`src/rtl/tpm_buf_pkg.sv`:
```
// Shared types and constants for the TPM command/response buffer arbiter.
// Holds the ownership state encoding and the byte-lane geometry of the 32-bit RAM word.
package tpm_buf_pkg;

    typedef enum logic [1:0] {
        S_DP  = 2'd0,
        S_WB  = 2'd1,
        S_CPL = 2'd2
    } buf_state_e;

    localparam logic [31:0] DFLT_READ_VALUE           = 32'hBADFABAC;
    localparam int          DFLT_COMPLETE_PULSE_WIDTH = 20;

    localparam int LANE_BITS      = 8;
    localparam int NUM_LANES      = 4;
    localparam int LANE_SEL_WIDTH = 2;

endpackage

```
`src/rtl/tpm_buf_arbiter_if.sv`:
```
// Byte-wide data-provider port and 32-bit Wishbone port of the TPM buffer.
// The master modport is the requesting side and the slave modport is the arbiter.
interface tpm_buf_arbiter_if #(
    parameter int RAM_ADDR_WIDTH = 11
);
    logic                      dp_req_i;
    logic                      dp_we_i;
    logic [RAM_ADDR_WIDTH-1:0] dp_addr_i;
    logic [7:0]                dp_wdata_i;
    logic [7:0]                dp_rdata_o;
    logic                      dp_ack_o;

    logic                      wb_cyc_i;
    logic                      wb_stb_i;
    logic                      wb_we_i;
    logic [RAM_ADDR_WIDTH-3:0] wb_adr_i;
    logic [3:0]                wb_sel_i;
    logic [31:0]               wb_dat_i;
    logic [31:0]               wb_dat_o;
    logic                      wb_ack_o;

    modport master (
        output dp_req_i, dp_we_i, dp_addr_i, dp_wdata_i,
        input  dp_rdata_o, dp_ack_o,
        output wb_cyc_i, wb_stb_i, wb_we_i, wb_adr_i, wb_sel_i, wb_dat_i,
        input  wb_dat_o, wb_ack_o
    );

    modport slave (
        input  dp_req_i, dp_we_i, dp_addr_i, dp_wdata_i,
        output dp_rdata_o, dp_ack_o,
        input  wb_cyc_i, wb_stb_i, wb_we_i, wb_adr_i, wb_sel_i, wb_dat_i,
        output wb_dat_o, wb_ack_o
    );

endinterface

```
`src/rtl/dp_byte_lane.sv`:
```
// Places a data-provider byte onto its lane of a 32-bit RAM word and extracts
// a byte back out of a read word; purely combinational, keyed by addr[1:0].
module dp_byte_lane
    import tpm_buf_pkg::*;
(
    input  logic [LANE_SEL_WIDTH-1:0]      wr_lane,
    input  logic [LANE_BITS-1:0]           wr_byte,
    output logic [NUM_LANES*LANE_BITS-1:0] wr_word,
    output logic [NUM_LANES-1:0]           wr_en,
    input  logic [LANE_SEL_WIDTH-1:0]      rd_lane,
    input  logic [NUM_LANES*LANE_BITS-1:0] rd_word,
    output logic [LANE_BITS-1:0]           rd_byte
);

    // Unselected lanes stay zero so the RAM sees a clean one-hot write.
    always_comb begin
        wr_word = '0;
        wr_en   = '0;
        wr_word[wr_lane*LANE_BITS +: LANE_BITS] = wr_byte;
        wr_en[wr_lane] = 1'b1;
        rd_byte = rd_word[rd_lane*LANE_BITS +: LANE_BITS];
    end

endmodule

```
`src/rtl/tpm_buf_arbiter.sv`:
```
// Owns the 512x32 TPM buffer RAM and hands it between the LPC data provider and
// the M4 Wishbone side through the exec / abort / complete handshake.
module tpm_buf_arbiter #(
    parameter int          RAM_ADDR_WIDTH       = 11,
    parameter int          COMPLETE_PULSE_WIDTH = tpm_buf_pkg::DFLT_COMPLETE_PULSE_WIDTH,
    parameter logic [31:0] DEFAULT_READ_VALUE   = tpm_buf_pkg::DFLT_READ_VALUE
) (
    input  logic                      clk_i,
    input  logic                      rst_i,
    tpm_buf_arbiter_if.slave          bus,
    input  logic                      exec_req_i,
    input  logic                      abort_req_i,
    input  logic                      complete_req_i,
    output logic                      exec_o,
    output logic                      abort_o,
    output logic                      complete_o,
    output logic [RAM_ADDR_WIDTH-3:0] ram_a_o,
    output logic [31:0]               ram_wd_o,
    output logic [3:0]                ram_wen_o,
    input  logic [31:0]               ram_rd_i
);
    import tpm_buf_pkg::*;

    localparam int CNT_W = $clog2(COMPLETE_PULSE_WIDTH + 1);

    buf_state_e        state_q, state_d;
    logic              exec_pending_q, exec_pending_d;
    logic              exec_q, exec_d;
    logic              abort_q, abort_d;
    logic [CNT_W-1:0]  count_q, count_d;
    logic              dp_ack_q;
    logic [1:0]        dp_lane_q;
    logic              wb_ack_q;
    logic              wb_own_q;
    logic              dp_accept;
    logic              wb_accept;
    logic              state_change;
    logic [31:0]       lane_wr_word;
    logic [3:0]        lane_wr_en;
    logic [7:0]        lane_rd_byte;

    // The ack cycle blocks a new accept, which also gives ownership a free slot to move.
    assign dp_accept    = !rst_i && (state_q == S_DP) && bus.dp_req_i && !dp_ack_q;
    assign wb_accept    = !rst_i && bus.wb_cyc_i && bus.wb_stb_i && !wb_ack_q;
    assign state_change = (state_d != state_q);

    dp_byte_lane u_lane (
        .wr_lane (bus.dp_addr_i[1:0]),
        .wr_byte (bus.dp_wdata_i),
        .wr_word (lane_wr_word),
        .wr_en   (lane_wr_en),
        .rd_lane (dp_lane_q),
        .rd_word (ram_rd_i),
        .rd_byte (lane_rd_byte)
    );

    always_comb begin
        state_d        = state_q;
        exec_pending_d = exec_pending_q;
        exec_d         = exec_q;
        abort_d        = abort_q;
        count_d        = count_q;
        case (state_q)
            S_DP: begin
                exec_pending_d = exec_pending_q | exec_req_i;
                if (exec_pending_d && !dp_accept) begin
                    state_d        = S_WB;
                    exec_pending_d = 1'b0;
                    exec_d         = 1'b1;
                end
            end
            S_WB: begin
                if (complete_req_i) begin
                    state_d = S_CPL;
                    count_d = CNT_W'(COMPLETE_PULSE_WIDTH);
                    exec_d  = 1'b0;
                    abort_d = 1'b0;
                end else if (abort_req_i) begin
                    abort_d = 1'b1;
                end
            end
            S_CPL: begin
                if (count_q != '0) begin
                    count_d = count_q - CNT_W'(1);
                end else begin
                    state_d = S_DP;
                end
            end
            default: state_d = S_DP;
        endcase
    end

    // Writes are suppressed on the cycle ownership moves so no side writes across a handover.
    always_comb begin
        ram_a_o   = bus.dp_addr_i[RAM_ADDR_WIDTH-1:2];
        ram_wd_o  = lane_wr_word;
        ram_wen_o = '0;
        if (state_q == S_WB) begin
            ram_a_o  = bus.wb_adr_i;
            ram_wd_o = bus.wb_dat_i;
            if (wb_accept && bus.wb_we_i && !state_change) begin
                ram_wen_o = bus.wb_sel_i;
            end
        end else if (dp_accept && bus.dp_we_i && !state_change) begin
            ram_wen_o = lane_wr_en;
        end
    end

    always_ff @(posedge clk_i) begin
        if (rst_i) begin
            state_q        <= S_DP;
            exec_pending_q <= 1'b0;
            exec_q         <= 1'b0;
            abort_q        <= 1'b0;
            count_q        <= '0;
            dp_ack_q       <= 1'b0;
            dp_lane_q      <= '0;
            wb_ack_q       <= 1'b0;
            wb_own_q       <= 1'b0;
        end else begin
            state_q        <= state_d;
            exec_pending_q <= exec_pending_d;
            exec_q         <= exec_d;
            abort_q        <= abort_d;
            count_q        <= count_d;
            dp_ack_q       <= dp_accept;
            wb_ack_q       <= wb_accept;
            if (dp_accept) begin
                dp_lane_q <= bus.dp_addr_i[1:0];
            end
            if (wb_accept) begin
                wb_own_q <= (state_q == S_WB);
            end
        end
    end

    assign exec_o         = exec_q;
    assign abort_o        = abort_q;
    assign complete_o     = (state_q == S_CPL) && (count_q != '0);
    assign bus.dp_ack_o   = dp_ack_q;
    assign bus.dp_rdata_o = lane_rd_byte;
    assign bus.wb_ack_o   = wb_ack_q;
    assign bus.wb_dat_o   = wb_own_q ? ram_rd_i : DEFAULT_READ_VALUE;

endmodule

```
`src/flat_wrapper.sv`:
```
// flat-port wrapper written by rule: the top's interface ports become plain ports
module tpm_buf_arbiter_flat import tpm_buf_pkg::*;
#(
    parameter int          RAM_ADDR_WIDTH       = 11,
    parameter int          COMPLETE_PULSE_WIDTH = tpm_buf_pkg::DFLT_COMPLETE_PULSE_WIDTH,
    parameter logic [31:0] DEFAULT_READ_VALUE   = tpm_buf_pkg::DFLT_READ_VALUE
)
  (clk_i, rst_i, exec_req_i, abort_req_i, complete_req_i, exec_o, abort_o, complete_o, ram_a_o, ram_wd_o, ram_wen_o, ram_rd_i, bus_dp_req_i, bus_dp_we_i, bus_dp_addr_i, bus_dp_wdata_i, bus_dp_rdata_o, bus_dp_ack_o, bus_wb_cyc_i, bus_wb_stb_i, bus_wb_we_i, bus_wb_adr_i, bus_wb_sel_i, bus_wb_dat_i, bus_wb_dat_o, bus_wb_ack_o);
  tpm_buf_arbiter_if #(.RAM_ADDR_WIDTH(RAM_ADDR_WIDTH)) bus_i ();
  input  logic clk_i;
  input  logic rst_i;
  input  logic exec_req_i;
  input  logic abort_req_i;
  input  logic complete_req_i;
  output logic exec_o;
  output logic abort_o;
  output logic complete_o;
  output logic [RAM_ADDR_WIDTH-3:0] ram_a_o;
  output logic [31:0] ram_wd_o;
  output logic [3:0] ram_wen_o;
  input  logic [31:0] ram_rd_i;
  input wire logic [$bits(bus_i.dp_req_i)-1:0] bus_dp_req_i;
  input wire logic [$bits(bus_i.dp_we_i)-1:0] bus_dp_we_i;
  input wire logic [$bits(bus_i.dp_addr_i)-1:0] bus_dp_addr_i;
  input wire logic [$bits(bus_i.dp_wdata_i)-1:0] bus_dp_wdata_i;
  output wire logic [$bits(bus_i.dp_rdata_o)-1:0] bus_dp_rdata_o;
  output wire logic [$bits(bus_i.dp_ack_o)-1:0] bus_dp_ack_o;
  input wire logic [$bits(bus_i.wb_cyc_i)-1:0] bus_wb_cyc_i;
  input wire logic [$bits(bus_i.wb_stb_i)-1:0] bus_wb_stb_i;
  input wire logic [$bits(bus_i.wb_we_i)-1:0] bus_wb_we_i;
  input wire logic [$bits(bus_i.wb_adr_i)-1:0] bus_wb_adr_i;
  input wire logic [$bits(bus_i.wb_sel_i)-1:0] bus_wb_sel_i;
  input wire logic [$bits(bus_i.wb_dat_i)-1:0] bus_wb_dat_i;
  output wire logic [$bits(bus_i.wb_dat_o)-1:0] bus_wb_dat_o;
  output wire logic [$bits(bus_i.wb_ack_o)-1:0] bus_wb_ack_o;
  assign bus_i.dp_req_i = bus_dp_req_i;
  assign bus_i.dp_we_i = bus_dp_we_i;
  assign bus_i.dp_addr_i = bus_dp_addr_i;
  assign bus_i.dp_wdata_i = bus_dp_wdata_i;
  assign bus_dp_rdata_o = bus_i.dp_rdata_o;
  assign bus_dp_ack_o = bus_i.dp_ack_o;
  assign bus_i.wb_cyc_i = bus_wb_cyc_i;
  assign bus_i.wb_stb_i = bus_wb_stb_i;
  assign bus_i.wb_we_i = bus_wb_we_i;
  assign bus_i.wb_adr_i = bus_wb_adr_i;
  assign bus_i.wb_sel_i = bus_wb_sel_i;
  assign bus_i.wb_dat_i = bus_wb_dat_i;
  assign bus_wb_dat_o = bus_i.wb_dat_o;
  assign bus_wb_ack_o = bus_i.wb_ack_o;
  tpm_buf_arbiter #(.RAM_ADDR_WIDTH(RAM_ADDR_WIDTH), .COMPLETE_PULSE_WIDTH(COMPLETE_PULSE_WIDTH), .DEFAULT_READ_VALUE(DEFAULT_READ_VALUE)) u_core (.clk_i(clk_i), .rst_i(rst_i), .bus(bus_i), .exec_req_i(exec_req_i), .abort_req_i(abort_req_i), .complete_req_i(complete_req_i), .exec_o(exec_o), .abort_o(abort_o), .complete_o(complete_o), .ram_a_o(ram_a_o), .ram_wd_o(ram_wd_o), .ram_wen_o(ram_wen_o), .ram_rd_i(ram_rd_i));
endmodule
```
`config.mk`:
```
export PLATFORM = ihp-sg13g2
export DESIGN_NAME = tpm_buf_arbiter_flat
export DESIGN_NICKNAME = d
export VERILOG_FILES = /design/src/rtl/tpm_buf_pkg.sv /design/src/rtl/tpm_buf_arbiter_if.sv /design/src/rtl/dp_byte_lane.sv /design/src/rtl/tpm_buf_arbiter.sv /design/src/flat_wrapper.sv
export SDC_FILE = /design/constraint.sdc
export NUM_CORES = 1
export LEC_CHECK = 0
export ABC_CLOCK_PERIOD_IN_PS = 1100
export BUFFER_PORTS_ARGS = -buffer_cell sg13g2_buf_4
export CAP_MARGIN = 0
export CORE_UTILIZATION = 38
export CTS_CLUSTER_DIAMETER = 80
export CTS_CLUSTER_SIZE = 5
export DETAILED_ROUTE_END_ITERATION = 12
export PLACE_DENSITY = 0.81
export REMOVE_ABC_BUFFERS = 1
export SYNTH_ARGS = -nofsm -noshare
export SYNTH_HDL_FRONTEND = slang
export SYNTH_SLANG_ARGS = --single-unit
```
`constraint.sdc`:
```
create_clock -name clk_i -period 1.1 [get_ports clk_i]
set_input_delay 0.055 -clock clk_i [delete_from_list [all_inputs] [get_ports clk_i]]
set_output_delay 0.055 -clock clk_i [all_outputs]
set_load 0.02 [all_outputs]
```
==> results of run 1 <==
==> path summary, 6_finish.rpt <==
kind,endpoint,slack [ns],depth (start not counted)
worst max-delay path,ram_wen_o[0],-0.07,5
worst min-delay path,u_core.dp_lane_q[1],0.04,2
worst max register to register,u_core.count_q[1],0.05,5
worst min register to register,u_core.exec_pending_q,0.29,2
==> stage by stage <==
| step | std cells | hold WS, ns | power, W | setup TNS (ns) | cell area (sq um) |
|---|---|---|---|---|---|
| final | 447 | 0.0369 | 0.00203 | -0.485 | 6240 |
| after global routing | 447 | 0.0317 | 0.00211 | -3.03 | 6240 |
| after global placement | 430 | 0.224 | 0.00163 | 0 | 5820 |
| after detailed placement | 430 | 0.224 | 0.00164 | 0 | 5820 |
| after CTS | 440 | 0.0321 | 0.00196 | -0.0485 | 5980 |
| after floorplan | 215 | 0.108 | 0.00112 | -10.33 | 2810 |
==> state kept, by name, summed over array words and instances (netlist names) <==
name	flops
u_core.wb_own_q	1
u_core.abort_o	1
u_core.bus.wb_ack_o	1
u_core.exec_o	1
u_core.count_q	5
u_core.dp_lane_q	2
u_core.bus.dp_ack_o	1
u_core.state_q	2
u_core.exec_pending_q	1
==> critical path: stages, from the launching register on <==
cell,delay [ns]
dfrbpq_2,0.19
nor2b_2,0.16
nor2b_2,0.20
nand4_1,0.16
o21ai_1,0.09
buf_4,0.14
==> cells in the mapped netlist, types with 2 or more instances <==
| library cell | instances | share of area [%] |
|---|---|---|
| a21oi_1 | 10 | 3.2 |
| inv_1 | 35 | 6.8 |
| o21ai_1 | 6 | 1.9 |
| nand3_1 | 2 | 0.64 |
| buf_1 | 7 | 1.8 |
| nor3_1 | 4 | 1.3 |
| and2_1 | 13 | 4.2 |
| nor2_1 | 8 | 2.1 |
| mux4_1 | 8 | 11 |
| buf_2 | 5 | 1.6 |
| mux2_1 | 10 | 6.4 |
| nor2b_1 | 4 | 1.3 |
| nand4_1 | 4 | 1.5 |
| nor2_2 | 4 | 1.5 |
| a22oi_1 | 32 | 12 |
| nand2b_1 | 27 | 8.7 |
| nand2_1 | 8 | 2.1 |
| dfrbpq_1 | 15 | 26 |
==> kinds of logic (layout without fill, tap and decap cells) <==
group / after synthesis / count (layout) / synth area share, %
simple gates: 83 / 83 / 27.7
compound gates: 49 / 49 / 18.0
buf+inv: 48 / 267 / 10.7
mux: 18 / 18 / 17.3
flops: 15 / 15 / 26.1
other cells: 1 / 15 / 0.258
==> routing by layer <==
metal / global-route usage [%] / routed length (microns)
Metal4: 0 / 452
Metal3: 17.8 / 5850
Metal2: 32.4 / 7470
Metal5: 0 / 0
==> timing repair <==
| action | 4_1_cts | 5_1_grt |
|---|---|---|
| hold endpoints to repair | 0 | 0 |
| pin swaps | 5 | 33 |
| endpoints found under the setup margin | 38 | 45 |
| resized for setup | 5 | 22 |
| setup buffers | 5 | 10 |
==> layout make-up <==
cell class              count  area (sq um)  share of cell area, %
tie cells                  15           109                   1.74
clock buffers               5          72.6                   1.16
flip-flops and latches     15           740                   11.9
clock inverters             1          5.44                 0.0872
repair buffers            226          3350                   53.6
inverters                  35           191                   3.05
multi-input cells         150          1780                   28.5
==> power groups by stage <==
stage          Sequential (W)  Clock, W  Combinational [W]
6_report             0.000790  0.000294           0.000948
5_1_grt              0.000792  0.000322           0.000995
4_1_cts              0.000787  0.000306           0.000867
3_5_place_dp         0.000795         0           0.000845
3_3_place_gp         0.000794         0           0.000832
2_1_floorplan        0.000802         0           0.000317
==> results.json, run 1 <==
{
  "hp-class": "input pin to flop",
  "grt_pass1_wl_microns": 18800,
  "grt_use_total_pct": 12.1,
  "violations": "negative setup slack",
  "hold_buffers": 0,
  "globalplace.congestion": 0.601,
  "ys_seq_elements": 15,
  "cts-root-buf": "buf_4",
  "htree_levels": 2,
  "fin_nets": 554,
  "drt-vias-per-instance": 5.44,
  "pwr-share-comb_pct": 46.7,
  "pre_cts_slack_ns": 0.0377,
  "hp-start": "rst_i",
  "grt_pass1_vias": 2340,
  "cts_tree": "built",
  "clock_sinks": 15,
  "insertion_delay_ns": 0.18,
  "clockBufferDepth": 2,
  "avgSynthCellArea_sq_um": 13.2,
  "grt_overflow": 0,
  "setup_viol": 34,
  "maxCapViolations": 0,
  "dieHeight_microns": 121,
  "cts_made_buffers": 5,
  "min_period_over_period_pct": 106,
  "critPathLaunchType": "flop",
  "critPathLaunch": "u_core.state_q[0]",
  "ys_warn_count": 1,
  "rsz0062_at_grt": "true",
  "antenna_found_initial": 0,
  "dieArea_sq_um": 14700,
  "rr_startpoint": "u_core.state_q[0]",
  "fin_skew_ns": 0.00218,
  "final_util_pct": 87.8,
  "path_max_fanout": 5,
  "io_buffers": 195,
  "ir_worst_vdd_mv": 9.65,
  "start_util_pct": 39.6,
  "drc": 0,
  "drv_fanout": 0,
  "final_common_cell": "buf_4",
  "status": "finished with violations",
  "layout.cells.most_common_list": "buf_4, inv_1, a22oi_1",
  "clkTransAtPathRegs_ns": 0.04,
  "critPathCaptureType": "output port",
  "route.detailed.wl_per_inst_microns": 30.8,
  "drtIter0Drc": 117,
  "hold_violations": 0,
  "worstPathRequired_ns": 1.04,
  "p_sw_share_pct": 25.9,
  "fin_crit_ns": 1.17,
  "detail-route-antenna-nets": 0,
  "leakagePower_nw": 136,
  "dp_hpwl_microns": 12000,
  "slew_headroom_pct": 89.4,
  "max_freq_mhz": 855,
  "seq_area_frac_synth_pct": 26.1,
  "antenna_cells": 0,
  "tap_cells": 0,
  "power_frac_seq_pct": 38.9,
  "maxSlewViolCount": 0,
  "ios": 196,
  "drt_pass1_iterations": 4,
  "area_delta_synth_final_pct": 122,
  "die_x_microns": 121,
  "syn_area_sq_um": 2820,
  "ys.flop_type": "dfrbpq_1",
  "syn_inst": 214,
  "fin_ws_ns": -0.0690,
  "ys_types": 30,
  "power_frac_clock_pct": 14.5,
  "num_vias": 2430,
  "worstMarginPinSlew_ns": 0.267,
  "drive_gt1_share_pct": 51.7,
  "p_switching_w": 0.000526,
  "crit_arrival_ns": 1.11,
  "fill_cells": 239,
  "internal-power_w": 0.00151,
  "drt-total-wl_microns": 13800,
  "coreArea_sq_um": 7110,
  "grt_max_degree": 9,
  "path_class": "flop to output port",
  "num_rows": 22,
  "powerDensity_nw_per_um2": 326
}
Note: power is estimated with default switching activity, not from simulation.
==> run 2, diff against run 1 <==
--- a/config.mk
+++ b/config.mk
@@ -12,6 +12,7 @@
 export CTS_CLUSTER_DIAMETER = 80
 export CTS_CLUSTER_SIZE = 5
 export DETAILED_ROUTE_END_ITERATION = 12
+export GPL_TIMING_DRIVEN = 0
 export PLACE_DENSITY = 0.81
 export REMOVE_ABC_BUFFERS = 1
 export SYNTH_ARGS = -nofsm -noshare
==> results.json, run 2 (synthesized netlist as in run 1, its figures left out) <==
{
  "drt_pass1_iterations": 5,
  "fin_area_sq_um": 6330,
  "drt-vias-per-instance": 5.70,
  "min_period_over_period_pct": 109,
  "largest_register_ffs": 5,
  "maxSlewViolCount": 0,
  "crit_arrival_ns": 1.15,
  "status": "finished with violations",
  "drv_fanout": 0,
  "cts-root-buf": "buf_4",
  "dp_hpwl_microns": 11800,
  "drc": 0,
  "hold_violations": 0,
  "path_class": "flop to output port",
  "cts_tree": "built",
  "fin_nets": 560,
  "cts_made_buffers": 5,
  "drt-total-wl_microns": 15000,
  "fin_crit_ns": 1.20,
  "antenna_cells": 0,
  "tap_cells": 0,
  "powerDensity_nw_per_um2": 329,
  "clockBufferDepth": 2,
  "ios": 196,
  "drive_gt1_share_pct": 51.4,
  "drtIter0Drc": 209,
  "top_regs": "u_core.count_q: 5 flops, u_core.dp_lane_q: 2 flops, u_core.state_q: 2 flops",
  "multiInputGateArea_sq_um": 1780,
  "tns_ns": -1.59,
  "antenna_found_initial": 0,
  "area_delta_synth_final_pct": 125,
  "rsz0062_at_grt": "true",
  "fin_skew_ns": 0.00372,
  "start_util_pct": 39.6,
  "grt_pass1_vias": 2276,
  "fin_ws_ns": -0.103,
  "dpl_cell_area_sq_um": 5760,
  "num_rows": 22,
  "clkTransAtPathRegs_ns": 0.04,
  "max_freq_mhz": 831,
  "clock_sinks": 15,
  "io_buffers": 195,
  "dieHeight_microns": 121,
  "regArea_sq_um": 738,
  "maxCapViolations": 0,
  "htree_levels": 2,
  "worstMarginPinSlew_ns": 0.282,
  "ir_worst_vdd_mv": 3.20,
  "slew_headroom_pct": 88.8,
  "globalplace.congestion": 0.605,
  "fill_cells": 208,
  "detail-route-antenna-nets": 0,
  "grt_use_total_pct": 12.4,
  "num_vias": 2581,
  "critPathLaunchType": "flop",
  "violations": "negative setup slack",
  "insertion_delay_ns": 0.18,
  "dieArea_sq_um": 14700,
  "holdWs_ns": 0.0641,
  "leakagePower_nw": 136,
  "final_common_cell": "buf_4",
  "grt_overflow": 0,
  "critPathCaptureType": "output port",
  "grt_max_degree": 9,
  "hp-class": "input pin to flop",
  "regMostFlops": "u_core.count_q",
  "coreArea_sq_um": 7110,
  "route.detailed.wl_per_inst_microns": 33.2,
  "setup_viol": 32,
  "layout.cells.most_common_list": "buf_4, inv_1, a22oi_1",
  "die_x_microns": 121,
  "grt_pass1_wl_microns": 19200,
  "worstPathRequired_ns": 1.04,
  "path_max_fanout": 6
}
==> run 2: cell count changes in the layout (fill, tap and decap cells not counted) <==
cell      previous run  this run
buf_2                3         8
buf_1               13        16
buf_4              198       195
buf_16               1         3
buf_8               16        15
dfrbpq_1            12        13
dfrbpq_2             3         2
==> run 2: metrics by stage <==
stage / setup WS [ns] / utilization (%) / total power (W) / cells
final: -0.103 / 89.1 / 0.00208 / 453
after global routing: -0.156 / 89.1 / 0.00216 / 453
after CTS: -0.0379 / 86.2 / 0.00200 / 444
after detailed placement: -0.210 / 81.1 / 0.00163 / 427
after global placement: -0.714 / 79.3 / 0.00160 / 410
after floorplan: -0.344 / - / 0.00112 / 215
==> run 2: power by group <==
part / total, W / switching, W / internal (W)
logic: 0.000994 / 0.000413 / 0.000581
clock network: 0.000303 / 0.000134 / 0.000169
registers: 0.000784 / 0.0000122 / 0.000772
==> run 2: path summary, 6_finish.rpt <==
check	from	end	slack (ns)	cells past startpoint
max	u_core.state_q[0]	ram_wd_o[28]	-0.10	9
min	bus_dp_addr_i[0]	u_core.dp_lane_q[0]	0.06	3
max reg2reg	u_core.state_q[0]	u_core.state_q[1]	0.07	5
min reg2reg	u_core.abort_o	u_core.abort_o	0.31	2
==> run 2: cell type report <==
cell class | instances | share of cell area, %
clock inverter | 1 | 0.0860
timing repair buffer | 232 | 54.3
clock buffer | 5 | 1.15
tie | 15 | 1.72
multi-input combinational | 150 | 28.1
sequential | 15 | 11.7
inverter | 35 | 3.01
==> run 2: timing repair <==
action | 4_1_cts | 5_1_grt
gates resized for setup | 27 | 15
hold buffers | 0 | 0
pin swaps | 20 | 22
setup buffers | 11 | 11
endpoints found under the setup margin | 59 | 52
==> run 2: critical path, stage by stage (launching register included) <==
cell	delay [ns]
dfrbpq_2	0.19
nor2b_2	0.09
buf_8	0.08
buf_8	0.08
buf_16	0.07
nor2_2	0.12
buf_2	0.12
a22oi_1	0.07
inv_1	0.05
buf_4	0.10
==> run 2: layer usage <==
metal,global-route usage (%),wire [microns]
Metal2,34.2,7820
Metal4,0,1280
Metal5,0,1
Metal3,17.5,5930
==> run 3, diff against run 2 <==
==> constraint.sdc (replaced) <==
create_clock -name clk_i -period 1.1 [get_ports clk_i]
set_input_delay 0.275 -clock clk_i [delete_from_list [all_inputs] [get_ports clk_i]]
set_output_delay 0.275 -clock clk_i [all_outputs]
set_load 0.02 [all_outputs]
==> results.json, run 3 (synthesized netlist as in run 1, its figures left out) <==
{
  "fin_skew_ns": 0.00483,
  "ir_worst_vdd_mv": 4.28,
  "setup_viol": 54,
  "fin_area_sq_um": 6850,
  "max_stage_delay_ns": 0.19,
  "crit_slowest_cell": "dfrbpq_2",
  "path_class": "flop to output port",
  "start_util_pct": 39.6,
  "rsz0062_at_grt": "true",
  "pre_cts_slack_ns": -0.518,
  "rr_startpoint": "u_core.state_q[0]",
  "fin_cells": 471,
  "leakagePower_nw": 136,
  "dieArea_sq_um": 14700,
  "cp_top_family": "simple AND/OR/NAND/NOR gates",
  "maxSlewViolCount": 0,
  "max_freq_mhz": 657,
  "drive_gt1_share_pct": 53.5,
  "hold_violations": 0,
  "drc": 0,
  "holdWs_ns": 0.257,
  "fin_crit_ns": 1.52,
  "violations": "negative setup slack",
  "drt_pass1_iterations": 5,
  "clkTransAtPathRegs_ns": 0.04,
  "dieHeight_microns": 121,
  "die_x_microns": 121,
  "grt_pass1_wl_microns": 21100,
  "globalplace.congestion": 0.605,
  "path_max_fanout": 5,
  "critPathLaunchType": "flop",
  "final_common_cell": "buf_4",
  "grt_max_degree": 9,
  "drt-total-wl_microns": 20200,
  "ios": 196,
  "grt_pass1_vias": 2438,
  "grt_overflow": 0,
  "dp_hpwl_microns": 11800,
  "critPathLaunch": "u_core.state_q[0]",
  "tap_cells": 0,
  "grt_use_total_pct": 13.7,
  "worstMarginPinSlew_ns": 0.280,
  "drt-vias-per-instance": 6.75,
  "insertion_delay_ns": 0.19,
  "min_period_over_period_pct": 138,
  "critical_path_buf_inv_count": 2,
  "cts-root-buf": "buf_4",
  "drtIter0Drc": 384,
  "dp_cells": 427,
  "fin_nets": 578,
  "hold_buffers": 0,
  "antenna_found_initial": 0,
  "critPathCaptureType": "output port",
  "coreArea_sq_um": 7110,
  "htree_levels": 2,
  "clock_sinks": 15,
  "route.detailed.wl_per_inst_microns": 42.8,
  "num_vias": 3177,
  "fin_total_pwr_w": 0.00229,
  "clockBufferDepth": 2,
  "hp-start": "rst_i",
  "cts_tree": "built",
  "regMostFlops": "u_core.count_q",
  "fill_cells": 89,
  "num_rows": 22,
  "powerDensity_nw_per_um2": 334,
  "hp-class": "input pin to flop",
  "maxCapViolations": 0,
  "io_buffers": 195,
  "antenna_cells": 0,
  "worstPathRequired_ns": 0.82,
  "area_delta_synth_final_pct": 143,
  "drv_fanout": 0,
  "detail-route-antenna-nets": 0,
  "status": "finished with violations",
  "cts_made_buffers": 5,
  "layout.cells.most_common_list": "buf_4, a22oi_1, inv_1",
  "dpl_cell_area_sq_um": 5760,
  "worstPathCellList": "nor2b_2 -> buf_8 -> nor2b_2 -> nand4_1 -> o21ai_1 -> buf_4",
  "largest_register_ffs": 5,
  "slew_headroom_pct": 88.8,
  "top_regs": "u_core.count_q: 5 flops, u_core.dp_lane_q: 2 flops, u_core.state_q: 2 flops",
  "fin_ws_ns": -0.423,
  "crit_arrival_ns": 1.25,
  "path_common_cell": "nor2b_2"
}
-- run 3: cell count changes in the layout (fill, tap and decap cells not counted), moves of 2 or more --
cell      delta
buf_1        +9
buf_8        +9
buf_16       +6
buf_2        -4
inv_1        -4
inv_2        +4
buf_4        -2
dfrbpq_1     -2
dfrbpq_2     +2
nor3_1       -2
nor3_2       +2
-- run 3: what timing repair did --
action                                  CTS  global route
pin swaps                                21            23
resized for setup                        49            32
setup buffers                            19            26
endpoints found under the setup margin   84            77
-- run 3: final timing paths --
path,endpoint,slack (ns),depth (start not counted)
min reg2reg,u_core.exec_pending_q,0.33,2
max,ram_wen_o[3],-0.42,6
min,u_core.wb_own_q,0.26,2
max reg2reg,u_core.count_q[1],-0.05,6
-- run 3: cell type report --
cell class | count | area, sq um | share of cell area (%)
clock buffers | 5 | 72.6 | 1.06
clock inverters | 1 | 5.44 | 0.0795
inverters | 35 | 198 | 2.89
multi-input cells | 150 | 1800 | 26.3
flip-flops and latches | 15 | 742 | 10.8
tie cells | 15 | 109 | 1.59
repair buffers | 250 | 3920 | 57.2
-- run 3: through the flow --
step                TNS, ns  utilization, %
detailed placement   -14.94            81.1
floorplan            -20.23               -
CTS                   -9.28            90.0
finish               -15.72            96.4
global placement     -37.93            79.3
global route         -18.49            96.4
-- run 3: metal layers --
| metal | global-route usage [%] | vias to the layer above | wire length, microns |
|---|---|---|---|
| Metal1 | - | 1260 | - |
| Metal2 | 37.7 | 1557 | 9680 |
| Metal3 | 18.5 | 351 | 7410 |
| Metal4 | 1.27 | 9 | 2980 |
| Metal5 | 0 | - | 83 |
-- run 3: power by group --
| group | total, W | switching (W) | internal [W] |
|---|---|---|---|
| clock | 0.000319 | 0.000150 | 0.000169 |
| sequential | 0.000788 | 0.0000153 | 0.000772 |
| combinational | 0.00118 | 0.000501 | 0.000680 |
| total | 0.00229 | 0.000667 | 0.00162 |
-- run 3: worst reg2reg max path, delay by kind of cell (launching register included) --
kind,cells,stage delay [ns]
buffers and inverters,2,0.26
DFF,1,0.19
muxes,1,0.20
and+or+nand+nor,3,0.36
